===== config.mk =====
export PLATFORM = asap7
export DESIGN_NAME = instr_fetch
export DESIGN_NICKNAME = d
export VERILOG_FILES = /design/src/rtl/instr_fetch.sv
export SDC_FILE = /design/constraint.sdc
export NUM_CORES = 1
export LEC_CHECK = 0
export BUFFER_PORTS_ARGS = -buffer_cell BUFx4_ASAP7_75t_R
export CAP_MARGIN = 20
export CORE_UTILIZATION = 25
export CORNER = BC
export CTS_BUF_LIST = BUFx16f_ASAP7_75t_R
export DETAILED_ROUTE_END_ITERATION = 16
export GPL_ROUTABILITY_DRIVEN = 0
export SETUP_SLACK_MARGIN = 20.0
export SLEW_MARGIN = 20
export SYNTH_ARGS = -nofsm -noshare
export SYNTH_HDL_FRONTEND = slang
export SYNTH_SLANG_ARGS = --single-unit
export TNS_END_PERCENT = 30

===== constraint.sdc =====
# times in ps, capacitances in fF
create_clock -name clk -period 310 [get_ports clk]
set_input_delay 15.5 -clock clk [delete_from_list [all_inputs] [get_ports clk]]
set_output_delay 15.5 -clock clk [all_outputs]
set_load 2 [all_outputs]

===== src/rtl/instr_fetch.sv =====
// Instruction fetch stage: writable instruction memory, program counter and a
// run/single-step sequencer. Issues one registered word per advance and stops
// on a HALT opcode.
module instr_fetch #(
   parameter int              ADDR_W   = 4,
   parameter logic [ADDR_W-1:0] RESET_PC = '0,
   parameter logic [5:0]      HALT_OP  = 6'h3F
) (
   input  logic              clk,
   input  logic              rst,
   input  logic              ld_we,
   input  logic [ADDR_W-1:0] ld_addr,
   input  logic [31:0]       ld_data,
   input  logic              start,
   input  logic              run,
   input  logic              step,
   input  logic              stall,
   output logic [31:0]       instr,
   output logic              instr_valid,
   output logic [ADDR_W-1:0] pc_out,
   output logic              halted
);

   localparam int DEPTH = 1 << ADDR_W;

   typedef enum logic [1:0] {IDLE, FETCH, HALT} state_t;

   state_t            state_q, state_d;
   logic [ADDR_W-1:0] pc_q, pc_d;
   logic [ADDR_W-1:0] pc_out_q, pc_out_d;
   logic [31:0]       instr_q, instr_d;
   logic              valid_q, valid_d;
   logic              halted_q, halted_d;
   logic              step_q, step_d;

   logic [31:0]       mem_q [DEPTH];
   logic [31:0]       rd_word;
   logic              mem_we;
   logic              adv;

   // Combinational read at the current pc; the fetch register is the only stage.
   always_comb begin
      rd_word = mem_q[pc_q];
      mem_we  = (state_q == IDLE) & ld_we & ~rst;
      step_d  = step;
      adv     = (state_q == FETCH) & ~stall & (run | (step & ~step_q));
   end

   // Next-state and fetch-register updates; everything holds unless told otherwise.
   always_comb begin
      state_d  = state_q;
      pc_d     = pc_q;
      pc_out_d = pc_out_q;
      instr_d  = instr_q;
      valid_d  = valid_q;
      halted_d = halted_q;
      case (state_q)
         IDLE: begin
            valid_d = 1'b0;
            if (start) state_d = FETCH;
         end
         FETCH: begin
            if (!stall) begin
               valid_d = 1'b0;
               if (adv) begin
                  pc_out_d = pc_q;
                  if (rd_word[31:26] == HALT_OP) begin
                     // The HALT word is consumed but never issued downstream.
                     instr_d  = '0;
                     halted_d = 1'b1;
                     state_d  = HALT;
                  end else begin
                     instr_d = rd_word;
                     valid_d = 1'b1;
                     pc_d    = pc_q + ADDR_W'(1);
                  end
               end
            end
         end
         default: ;
      endcase
   end

   // State registers; reset leaves the instruction memory untouched.
   always_ff @(posedge clk) begin
      if (rst) begin
         state_q  <= IDLE;
         pc_q     <= RESET_PC;
         pc_out_q <= '0;
         instr_q  <= '0;
         valid_q  <= 1'b0;
         halted_q <= 1'b0;
         step_q   <= 1'b0;
      end else begin
         state_q  <= state_d;
         pc_q     <= pc_d;
         pc_out_q <= pc_out_d;
         instr_q  <= instr_d;
         valid_q  <= valid_d;
         halted_q <= halted_d;
         step_q   <= step_d;
      end
   end

   // Program load port, only open while idle.
   always_ff @(posedge clk) begin
      if (mem_we) mem_q[ld_addr] <= ld_data;
   end

   assign instr       = instr_q;
   assign instr_valid = valid_q;
   assign pc_out      = pc_out_q;
   assign halted      = halted_q;

endmodule


### Yosys cells after proc, flatten, opt, wreduce, memory -nomap -nowiden

Memory sizes are Yosys's and may differ from the RTL's. A register that Yosys moved wholly into a read port is not among the register bits.
Cells that the tools add are included.

| word-level totals | value |
|---|---|
| bits in registers | 45 |
| memory bits (writable) | 512 |
| input port bits | 43 |
| word-level logic and storage cells | 46 |
| memories kept | 1 |

Memories:

| name | depth | width | rd ports | clocked after memory_dff | wr ports | RTL line | RTL |
|---|---|---|---|---|---|---|---|
| mem_q | 16 | 32 | 1 | 1 | 1 | 36 | `logic [31:0] mem_q [DEPTH];` |

| operators by class | value |
|---|---|
| add/subtract/negate cells | 1 |
| equality and inequality tests | 6 |
| mux-type cells | 14 |
| bitwise logic cells | 10 |
| reductions and logical operators | 7 |

Operators by type and width:

| operator | number |
|---|---|
| 32-bit 2-to-1 mux | 1 |
| 2-bit 2-to-1 mux | 4 |
| 4-bit 2-to-1 mux | 2 |
| 4-bit AND reduction | 2 |
| 6-bit equality test (second input constant) | 1 |
| 2-bit != test (second input constant) | 3 |
| 1-bit bitwise AND | 5 |
| 1-bit 2-to-1 mux | 5 |
| 5-bit AND reduction | 1 |
| 4-bit by 1-bit adder with 4-bit output (second input constant) | 1 |
| 1-bit NOT | 4 |
| 2-bit case mux with 2 select lines | 1 |
| 3-bit AND reduction | 1 |
| 2-bit by 1-bit equality test with 1-bit output (second input constant) | 1 |
| 2-bit zero test | 1 |
| 2-bit by 1-bit != test with 1-bit output (second input constant) | 1 |
| 1-bit case mux with 2 select lines | 1 |
| 2-bit AND reduction | 1 |
| 2-bit nonzero test | 1 |
| 1-bit bitwise OR | 1 |

### Longest topological paths before layout

Gate-level depths: netlist (run 1).

| depth | value |
|---|---|
| word-level depth | 7 |
| gate-level depth with buffers | 11 |

### Worst setup path before layout (run 1)

Ideal clock, no wire load.

| path | value |
|---|---|
| path type | reg-to-reg |
| from | register (tool-made name) |
| to | register (tool-made name) |
| library setup time | 15.2 ps |
| arrival | 241.3 ps |
| path slack | 53.4 ps |
| stages on the path, launching flop included | 11 |
| buffers on the path | 3 |
| cells stage by stage | DFFHQNx1 BUFx6f BUFx6f AND2x2 AO211x2 AO33x2 NOR2x1 AND5x1 BUFx3 OA21x2 OA21x2 |

==> results_dict.tcl, run 1 <==
set metrics [dict create \
    max_stage_delay_ps 61 \
    layout_commonest_cell "DFFHQNx1" \
    grt_use_m4_pct 1.202 \
    fin_nets 3104 \
    drive_above_1_share_pct 21.06 \
    synth_xor_xnor_area_share_pct 0 \
    cpMostUsedCell "BUFx6f" \
    timing.final.ws_setup_ps 20.91 \
    synthCells 3016 \
    die_h_um 40.68 \
    cp-end-kind "flop" \
    die_x_um 40.68 \
    cp_data_required_time_ps 360 \
    grt_max_degree 71 \
    synthAdderAreaFrac_pct 0 \
    cts.sinks 561 \
    netlist_area_sq_um 374.1 \
    die_area_sq_um 1655 \
    m3WireLength_mm 3.870 \
    min_path_type "input pin to flop" \
    h-tree-depth 1 \
    crit_path_start_kind "flop" \
    critical_path_class "flop to flop" \
    grt_util_m3_pct 11.71 \
    slew_headroom_pct 51.83 \
    cp_max_fo 23 \
    worstSkewPairLatency_ps 67 \
    fillers 6505 \
    tns_ps 0 \
    placed_area_sq_um 385.2 \
    design_area_sq_um 404.4 \
    grt_pass1_wl_mm 12.63 \
    avgSynthCellArea_sq_um 0.1240 \
    routed_wl_mm 8.447 \
    max_cap_violations 0 \
    leakage_nw 253.4 \
    cp_slowest_cell "DFFHQNx3" \
    clkSlewWorstSetupHoldPaths_ps 16 \
    tightest_slew_ps 154.2 \
    placementRows 142 \
    synth-compound-area-share_pct 22.45 \
    avgRoutedWirePerCell_um 2.457 \
    final_cell_mix "558 x DFFHQNx1, 545 x NOR2x1, 514 x AO21x1" \
    cts-root-buf "BUFx16f" \
    outcome "completed" \
    grtUsageTotal_pct 5.962 \
    slew_viol_final 0 \
    drc 0 \
    synth_comb_area_leader "simple AND/OR/NAND/NOR gates" \
    fin_crit_ps 289.1 \
    pre_cts_slack_ps 10.54 \
    num_io_pins 81 \
    n_antenna_cell 0 \
    dp_hpwl_mm 5.415 \
    path_cells "BUFx6f > BUFx6f > BUFx6f > NAND2x1 > OA211x2 > OR3x1 > AND3x1 > NOR2x1 > OR3x1 > AOI21x1" \
    max_freq_mhz 3459 \
    vdd_drop_max_mv 6.771 \
    firstDrtPassIters 4 \
    hold_viol 0 \
    cts_buffer_depth 3 \
    cp.arrival_ps 339 \
    setup_viol 0 \
    antenna_left 0 \
    grt-busiest-layer "M2" \
    period_share_pct 93.26 \
    numCtsBuffers 28 \
    start_util_pct 25.27 \
    yosysSeqAreaShare_pct 43.73 \
    io_buffer_count 80 \
    synth.distinct_cells 27 \
    skew_ps 10.51 \
    postSynthNetCount 3059 \
    wl_m2_mm 3.848 \
    hold_start "rst" \
    core_sq_um 1480 \
    grt-ovfl-total 0 \
    grt_use_m2_pct 15.35 \
    rsz0062_at_grt "yes" \
    yosysWarnings 1 \
    yosys_register_bits 561 \
    powerDensity_nw_per_um2 21660 \
    vias 24803 \
    synth-simple-area-share_pct 25.20 \
    routed-wl-m4_um 615 \
    routed_via_density 7.214 \
    drt_iter0_markers 631 \
    cts_tree "built" \
    syn_to_final_growth_pct 8.106 \
    grt_pass1_vias 21735 \
]
-- state kept, by name, summed over array words and instances (netlist names), named ones only --
signal,cells
mem_q,512
instr,32
pc_out,4
pc_q,4
state_q,2
halted,1
instr_valid,1
step_q,1
-- worst max-delay path, delay by kind of cell (launching register included) --
kind | cells | cell delay [ps]
AO/OA/AOI/OAI | 2 | 29
AND/OR/NAND/NOR | 5 | 87
flip-flops | 1 | 61
buffers and inverters | 3 | 71
-- path summary, 6_finish.rpt --
kind | endpoint | slack (ps) | cells past startpoint
max | instr[24] | 21 | 10
min | instr[30] | 9 | 5
max reg2reg | instr[24] | 21 | 10
min reg2reg | halted | 38 | 1
-- Yosys cell counts --
cell | number | area share [%]
OR3x1 | 138 | 3.2
BUFx6f | 5 | 0.19
OR5x1 | 1 | 0.031
AO211x2 | 16 | 1.0
BUFx3 | 9 | 0.21
INVx1 | 291 | 3.4
OA33x2 | 8 | 0.31
AND4x1 | 5 | 0.14
NOR2x1 | 545 | 13
AO22x1 | 1 | 0.035
DFFHQNx1 | 561 | 44
AO21x1 | 514 | 12
BUFx2 | 246 | 4.8
AND5x1 | 2 | 0.062
OR2x2 | 2 | 0.047
AOI21x1 | 36 | 1.1
OR4x1 | 2 | 0.055
OA21x2 | 4 | 0.11
INVx3 | 1 | 0.019
AND2x2 | 33 | 0.77
AND3x1 | 60 | 1.4
NAND3x1 | 2 | 0.086
NOR3x1 | 1 | 0.043
NAND2x1 | 282 | 6.6
AO33x2 | 4 | 0.16
OA211x2 | 245 | 7.6
OAI21x1 | 2 | 0.062
-- cells by family (layout without fill, tap and decap cells) --
group,after synthesis,count (layout)
flops,561,561
compound gates,830,830
buf+inv,552,618
simple gates,1073,1073
-- stage by stage --
step | hold slack [ps] | cells | power, W | utilization [%]
4_1_cts | 0.3755 | 3436 | 0.008788 | 27.27
3_5_place_dp | 37.70 | 3292 | 0.006848 | 26.02
5_1_grt | 6.253 | 3438 | 0.009014 | 27.32
2_1_floorplan | 18.46 | 3016 | 0.006601 | -
6_report | 9.460 | 3438 | 0.008759 | 27.32
3_3_place_gp | 37.73 | 3292 | 0.006844 | 26.02
-- what timing repair did --
item / CTS / global route
setup endpoints to repair: 38 / 30
setup buffers: 3 / 2
pin swaps: 0 / 1
hold endpoints to repair: 527 / 0
gates resized for setup: 3 / 5
hold buffers: 90 / 0
-- layer usage --
layer  part of all wire (%)  up-vias
M1                        -     9957
M2                       46    13823
M3                       46      932
M4                      7.3       91
M5                      1.3        0
M6                        0        0
M7                        0        -
-- layout make-up --
class	instances	area (sq um)	share of cell area, %
flip-flops and latches	561	163.7	40.47
repair buffers	275	27.12	6.705
inverters	292	12.87	3.183
well taps	356	10.38	2.567
clock buffers	31	9.944	2.459
multi-input cells	1903	178.7	44.19
clock inverters	20	1.750	0.4326
-- where the power goes --
group | internal [W] | total, W | switching (W)
combinational | 0.00141 | 0.00232 | 0.000910
sequential | 0.00393 | 0.00448 | 0.000553
clock | 0.000952 | 0.00196 | 0.00100
total | 0.00629 | 0.00876 | 0.00247
Power figures use the tool's default switching activity.
==> run 2, diff against run 1 <==
==> constraint.sdc (replaced) <==
# times in ps, capacitances in fF
create_clock -name clk -period 279 [get_ports clk]
set_input_delay 13.95 -clock clk [delete_from_list [all_inputs] [get_ports clk]]
set_output_delay 13.95 -clock clk [all_outputs]
set_load 2 [all_outputs]
==> results_dict.tcl, run 2 (synthesis results as in run 1) <==
set metrics [dict create \
    drc 0 \
    syn_to_final_growth_pct 8.901 \
    fin_nets 3116 \
    hold_start "ld_addr[0]" \
    drt_iter0_markers 571 \
    cp_slowest_cell "DFFHQNx3" \
    m3WireLength_mm 3.771 \
    tightest_slew_ps 170.9 \
    grt_pass1_wl_mm 12.40 \
    tns_ps -7.479 \
    largest_register_ffs 512 \
    start_util_pct 25.27 \
    num_io_pins 81 \
    regArea_sq_um 163.7 \
    violations "setup timing" \
    h-tree-depth 1 \
    critical_path_class "flop to flop" \
    powerDensity_nw_per_um2 24190 \
    dp_hpwl_mm 5.457 \
    power_w 0.009856 \
    routed_wl_mm 8.313 \
    max_stage_delay_ps 58 \
    max_freq_mhz 3563 \
    grt-ovfl-total 0 \
    slew_headroom_pct 46.60 \
    crit_path_start_kind "flop" \
    stdcell_count 3451 \
    n_antenna_cell 0 \
    cp.arrival_ps 328 \
    rsz0062_at_grt "yes" \
    place_inst 3315 \
    holdPathStages 4 \
    worstSkewPairLatency_ps 67 \
    r2r_cells 8 \
    max_cap_violations 0 \
    io_buffer_count 80 \
    min_path_type "input pin to flop" \
    skew_ps 8.469 \
    cts_tree "built" \
    final_cell_mix "558 x DFFHQNx1, 544 x NOR2x1, 514 x AO21x1" \
    hold_viol 0 \
    numCtsBuffers 28 \
    cts.sinks 561 \
    grt_max_degree 53 \
    fin_crit_ps 280.7 \
    grt_pass1_vias 21514 \
    path_cells "BUFx12f > OA211x2 > OA33x2 > AND4x1 > AND5x2 > BUFx6f > OR3x1 > AOI21x1" \
    vdd_drop_max_mv 7.187 \
    cp_data_required_time_ps 326 \
    core_sq_um 1480 \
    period_share_pct 100.6 \
    multi_input_area_sq_um 179.0 \
    vias 24675 \
    drive_above_1_share_pct 21.55 \
    top_register "mem_q" \
    cts_buffer_depth 3 \
    routed-wl-m4_um 634 \
    reg2reg_to "instr[3]" \
    die_area_sq_um 1655 \
    holdWs_ps 6.247 \
    min_to "mem_q[9][19]" \
    clkSlewWorstSetupHoldPaths_ps 15 \
    grtUsageTotal_pct 5.839 \
    setup_viol 10 \
    routed_via_density 7.150 \
    outcome "finished, violations left" \
    slew_viol_final 0 \
    r2r_setup_slack_ps -2 \
    firstDrtPassIters 4 \
    cp-end-kind "flop" \
    cp_max_fo 32 \
    placementRows 142 \
    cts-root-buf "BUFx16f" \
    layout_commonest_cell "DFFHQNx1" \
    fillers 6489 \
    die_h_um 40.68 \
    die_x_um 40.68 \
    leakage_nw 258.2 \
    antenna_left 0 \
    avgRoutedWirePerCell_um 2.409 \
    timing.final.ws_setup_ps -1.680 \
    wl_m2_mm 3.790 \
]
[run 2: cell count changes in the layout (fill, tap and decap cells not counted), moves of 2 or more]
cell     previous run  this run
NAND2x2             0         3
BUFx16f            31        34
BUFx4f              0         5
INVx3               4         6
BUFx3              54        66
BUFx12f             2         5
NAND2x1           282       279
INVx4               2         0
BUFx2              90        80
[run 2: final cells by class]
type	instances	area share, %
multi-input combinational	1903	43.94
tap	356	2.548
timing repair buffer	287	7.132
sequential	561	40.17
clock buffer	34	2.677
clock inverter	18	0.3865
inverter	292	3.149
[run 2: per-stage QoR]
| stage | util [%] | area [sq um] | setup slack [ps] |
|---|---|---|---|
| final | 27.52 | 407.4 | -1.680 |
| after global routing | 27.52 | 407.4 | -7.587 |
| after CTS | 27.46 | 406.5 | 3.027 |
| after detailed placement | 26.14 | 387.0 | -9.625 |
| after global placement | 26.14 | 387.0 | -8.774 |
| after floorplan | - | 374.1 | 22.45 |
[run 2: critical path: cells and delay by family, from the launching register on]
family                 cells  cell delay [ps]
AO/OA/AOI/OAI              3               74
buffers and inverters      2               40
flip-flops                 1               58
AND/OR/NAND/NOR            3               70
[run 2: report_power, final]
part | switching (W) | internal (W) | total [W]
Sequential | 0.000620 | 0.00437 | 0.00499
Combinational | 0.00101 | 0.00158 | 0.00260
Clock | 0.00112 | 0.00115 | 0.00227
Total | 0.00276 | 0.00710 | 0.00986
[run 2: worst max-delay path by stage]
stage               depth (start not counted)  start        end
floorplan                                  10   flop       flop
global placement                           11   flop       flop
detailed placement                         11   flop  instr[27]
CTS                                        10   flop    pc_q[3]
global route                               11   flop       flop
finish                                      8   flop   instr[3]
[run 2: per-layer routing]
metal  part of all wire, %  GRT usage, %
M6                       0             0
M7                       0             0
M3                      45         11.30
M5                     1.4        0.7563
M4                     7.6         1.078
M2                      46         15.28
[run 2: timing repair]
action | in CTS | in global routing
hold endpoints to repair | 531 | 0
gates cloned | 1 | 0
pin swaps | 2 | 26
gates resized for setup | 19 | 20
setup endpoints to repair | 44 | 44
hold buffers | 80 | 0
setup buffers | 2 | 1
==> run 3, diff against run 2 <==
--- a/config.mk
+++ b/config.mk
@@ -12,7 +12,7 @@
 export CTS_BUF_LIST = BUFx16f_ASAP7_75t_R
 export DETAILED_ROUTE_END_ITERATION = 16
 export GPL_ROUTABILITY_DRIVEN = 0
-export SETUP_SLACK_MARGIN = 20.0
+export SETUP_SLACK_MARGIN = 10.0
 export SLEW_MARGIN = 20
 export SYNTH_ARGS = -nofsm -noshare
 export SYNTH_HDL_FRONTEND = slang
==> results_dict.tcl, run 3 (synthesis results as in run 1) <==
set metrics [dict create \
    outcome "finished, violations left" \
    violations "setup timing" \
    dp_hpwl_mm 5.457 \
    avgRoutedWirePerCell_um 2.411 \
    die_h_um 40.68 \
    io_buffer_count 80 \
    holdWs_ps 6.620 \
    vdd_drop_max_mv 7.187 \
    final_cell_mix "558 x DFFHQNx1, 544 x NOR2x1, 514 x AO21x1" \
    cts_buffer_depth 3 \
    min_path_type "input pin to flop" \
    drt_iter0_markers 576 \
    placementRows 142 \
    powerDensity_nw_per_um2 24190 \
    start_util_pct 25.27 \
    critical_path_class "flop to flop" \
    place_inst 3315 \
    slew_headroom_pct 40.65 \
    grtUsageTotal_pct 5.839 \
    firstDrtPassIters 4 \
    drc 0 \
    grt-ovfl-total 0 \
    layout_commonest_cell "DFFHQNx1" \
    max_cap_violations 0 \
    worstSkewPairLatency_ps 67 \
    period_share_pct 100.8 \
    num_io_pins 81 \
    routed_via_density 7.155 \
    design_area_sq_um 407.4 \
    placed_area_sq_um 387.0 \
    n_antenna_cell 0 \
    core_sq_um 1480 \
    clkSlewWorstSetupHoldPaths_ps 15 \
    cp_max_fo 45 \
    drive_above_1_share_pct 21.55 \
    antenna_left 0 \
    setup_viol 13 \
    fin_nets 3116 \
    routed_wl_mm 8.319 \
    h-tree-depth 1 \
    grt_pass1_wl_mm 12.40 \
    die_area_sq_um 1655 \
    timing.final.ws_setup_ps -2.110 \
    top_register "mem_q" \
    cts_tree "built" \
    hold_viol 0 \
    cp_data_required_time_ps 336 \
    slew_viol_final 0 \
    cp-end-kind "flop" \
    tns_ps -11.65 \
    grt_pass1_vias 21514 \
    leakage_nw 258.2 \
    cts-root-buf "BUFx16f" \
    grt_max_degree 53 \
    largest_register_ffs 512 \
    die_x_um 40.68 \
    rsz0062_at_grt "yes" \
    max_freq_mhz 3557 \
    tightest_slew_ps 189.9 \
    crit_path_start_kind "flop" \
    cts.sinks 561 \
    syn_to_final_growth_pct 8.901 \
    vias 24692 \
    fin_crit_ps 281.1 \
    skew_ps 8.268 \
    stdcell_count 3451 \
    numCtsBuffers 28 \
    fillers 6489 \
    cp.arrival_ps 338 \
]
==> run 3: cell counts in the layout (fill, tap and decap cells not counted) <==
No cell type changed its count.
==> run 3: repair_timing <==
item | CTS | global route
cloned | 1 | 0
hold endpoints to repair | 531 | 0
hold buffers | 80 | 0
pin swaps | 2 | 23
endpoints found under the setup margin | 40 | 42
resized for setup | 19 | 20
setup buffers | 2 | 1
==> run 3: metrics by stage <==
step / total power [W] / setup slack (ps) / utilization [%]
after floorplan: 0.007335 / 22.45 / -
after global placement: 0.007623 / -8.774 / 26.14
after detailed placement: 0.007628 / -9.625 / 26.14
after CTS: 0.009880 / 3.027 / 27.46
after global routing: 0.01014 / -7.587 / 27.52
final: 0.009856 / -2.110 / 27.52
==> run 3: final timing paths <==
check / from / to / slack, ps / cells after the start
setup / recovery: flop / instr[8] / -2 / 9
hold / removal: ld_addr[0] / mem_q[9][19] / 7 / 4
setup reg to reg: flop / instr[8] / -2 / 9
hold reg to reg: halted / halted / 39 / 1
==> run 3: layer usage <==
layer,global-route usage [%],up-vias,routed length (um)
M4,1.078,92,626
M1,-,9982,-
M2,15.28,13730,3803
M7,0,-,0
M3,11.30,886,3771
M5,0.7563,2,117
M6,0,0,0
==> run 3: critical path, cell delays in order, from the launching register on <==
cell      delay (ps)
DFFHQNx3          58
BUFx6f            22
BUFx6f            15
BUFx4             29
OA211x2           50
OR3x1             21
AND3x1            16
NOR2x1            10
OR3x1             15
AOI21x1            8
==> run 3: power by group <==
| part | switching [W] | internal (W) | total (W) | leakage (nW) |
|---|---|---|---|---|
| clock network | 0.00112 | 0.00115 | 0.00227 | 12.1 |
| logic | 0.00101 | 0.00158 | 0.00260 | 164 |
| registers | 0.000620 | 0.00437 | 0.00499 | 82.1 |
| total | 0.00276 | 0.00710 | 0.00986 | 258 |
==> run 3: cell type report <==
type                       count  area [sq um]  share of cell area (%)
timing repair buffer         287         29.06                   7.132
multi-input combinational   1903         179.0                   43.94
sequential                   561         163.7                   40.17
inverter                     292         12.83                   3.149
clock buffer                  34         10.91                   2.677
clock inverter                18         1.575                  0.3865
tap                          356         10.38                   2.548
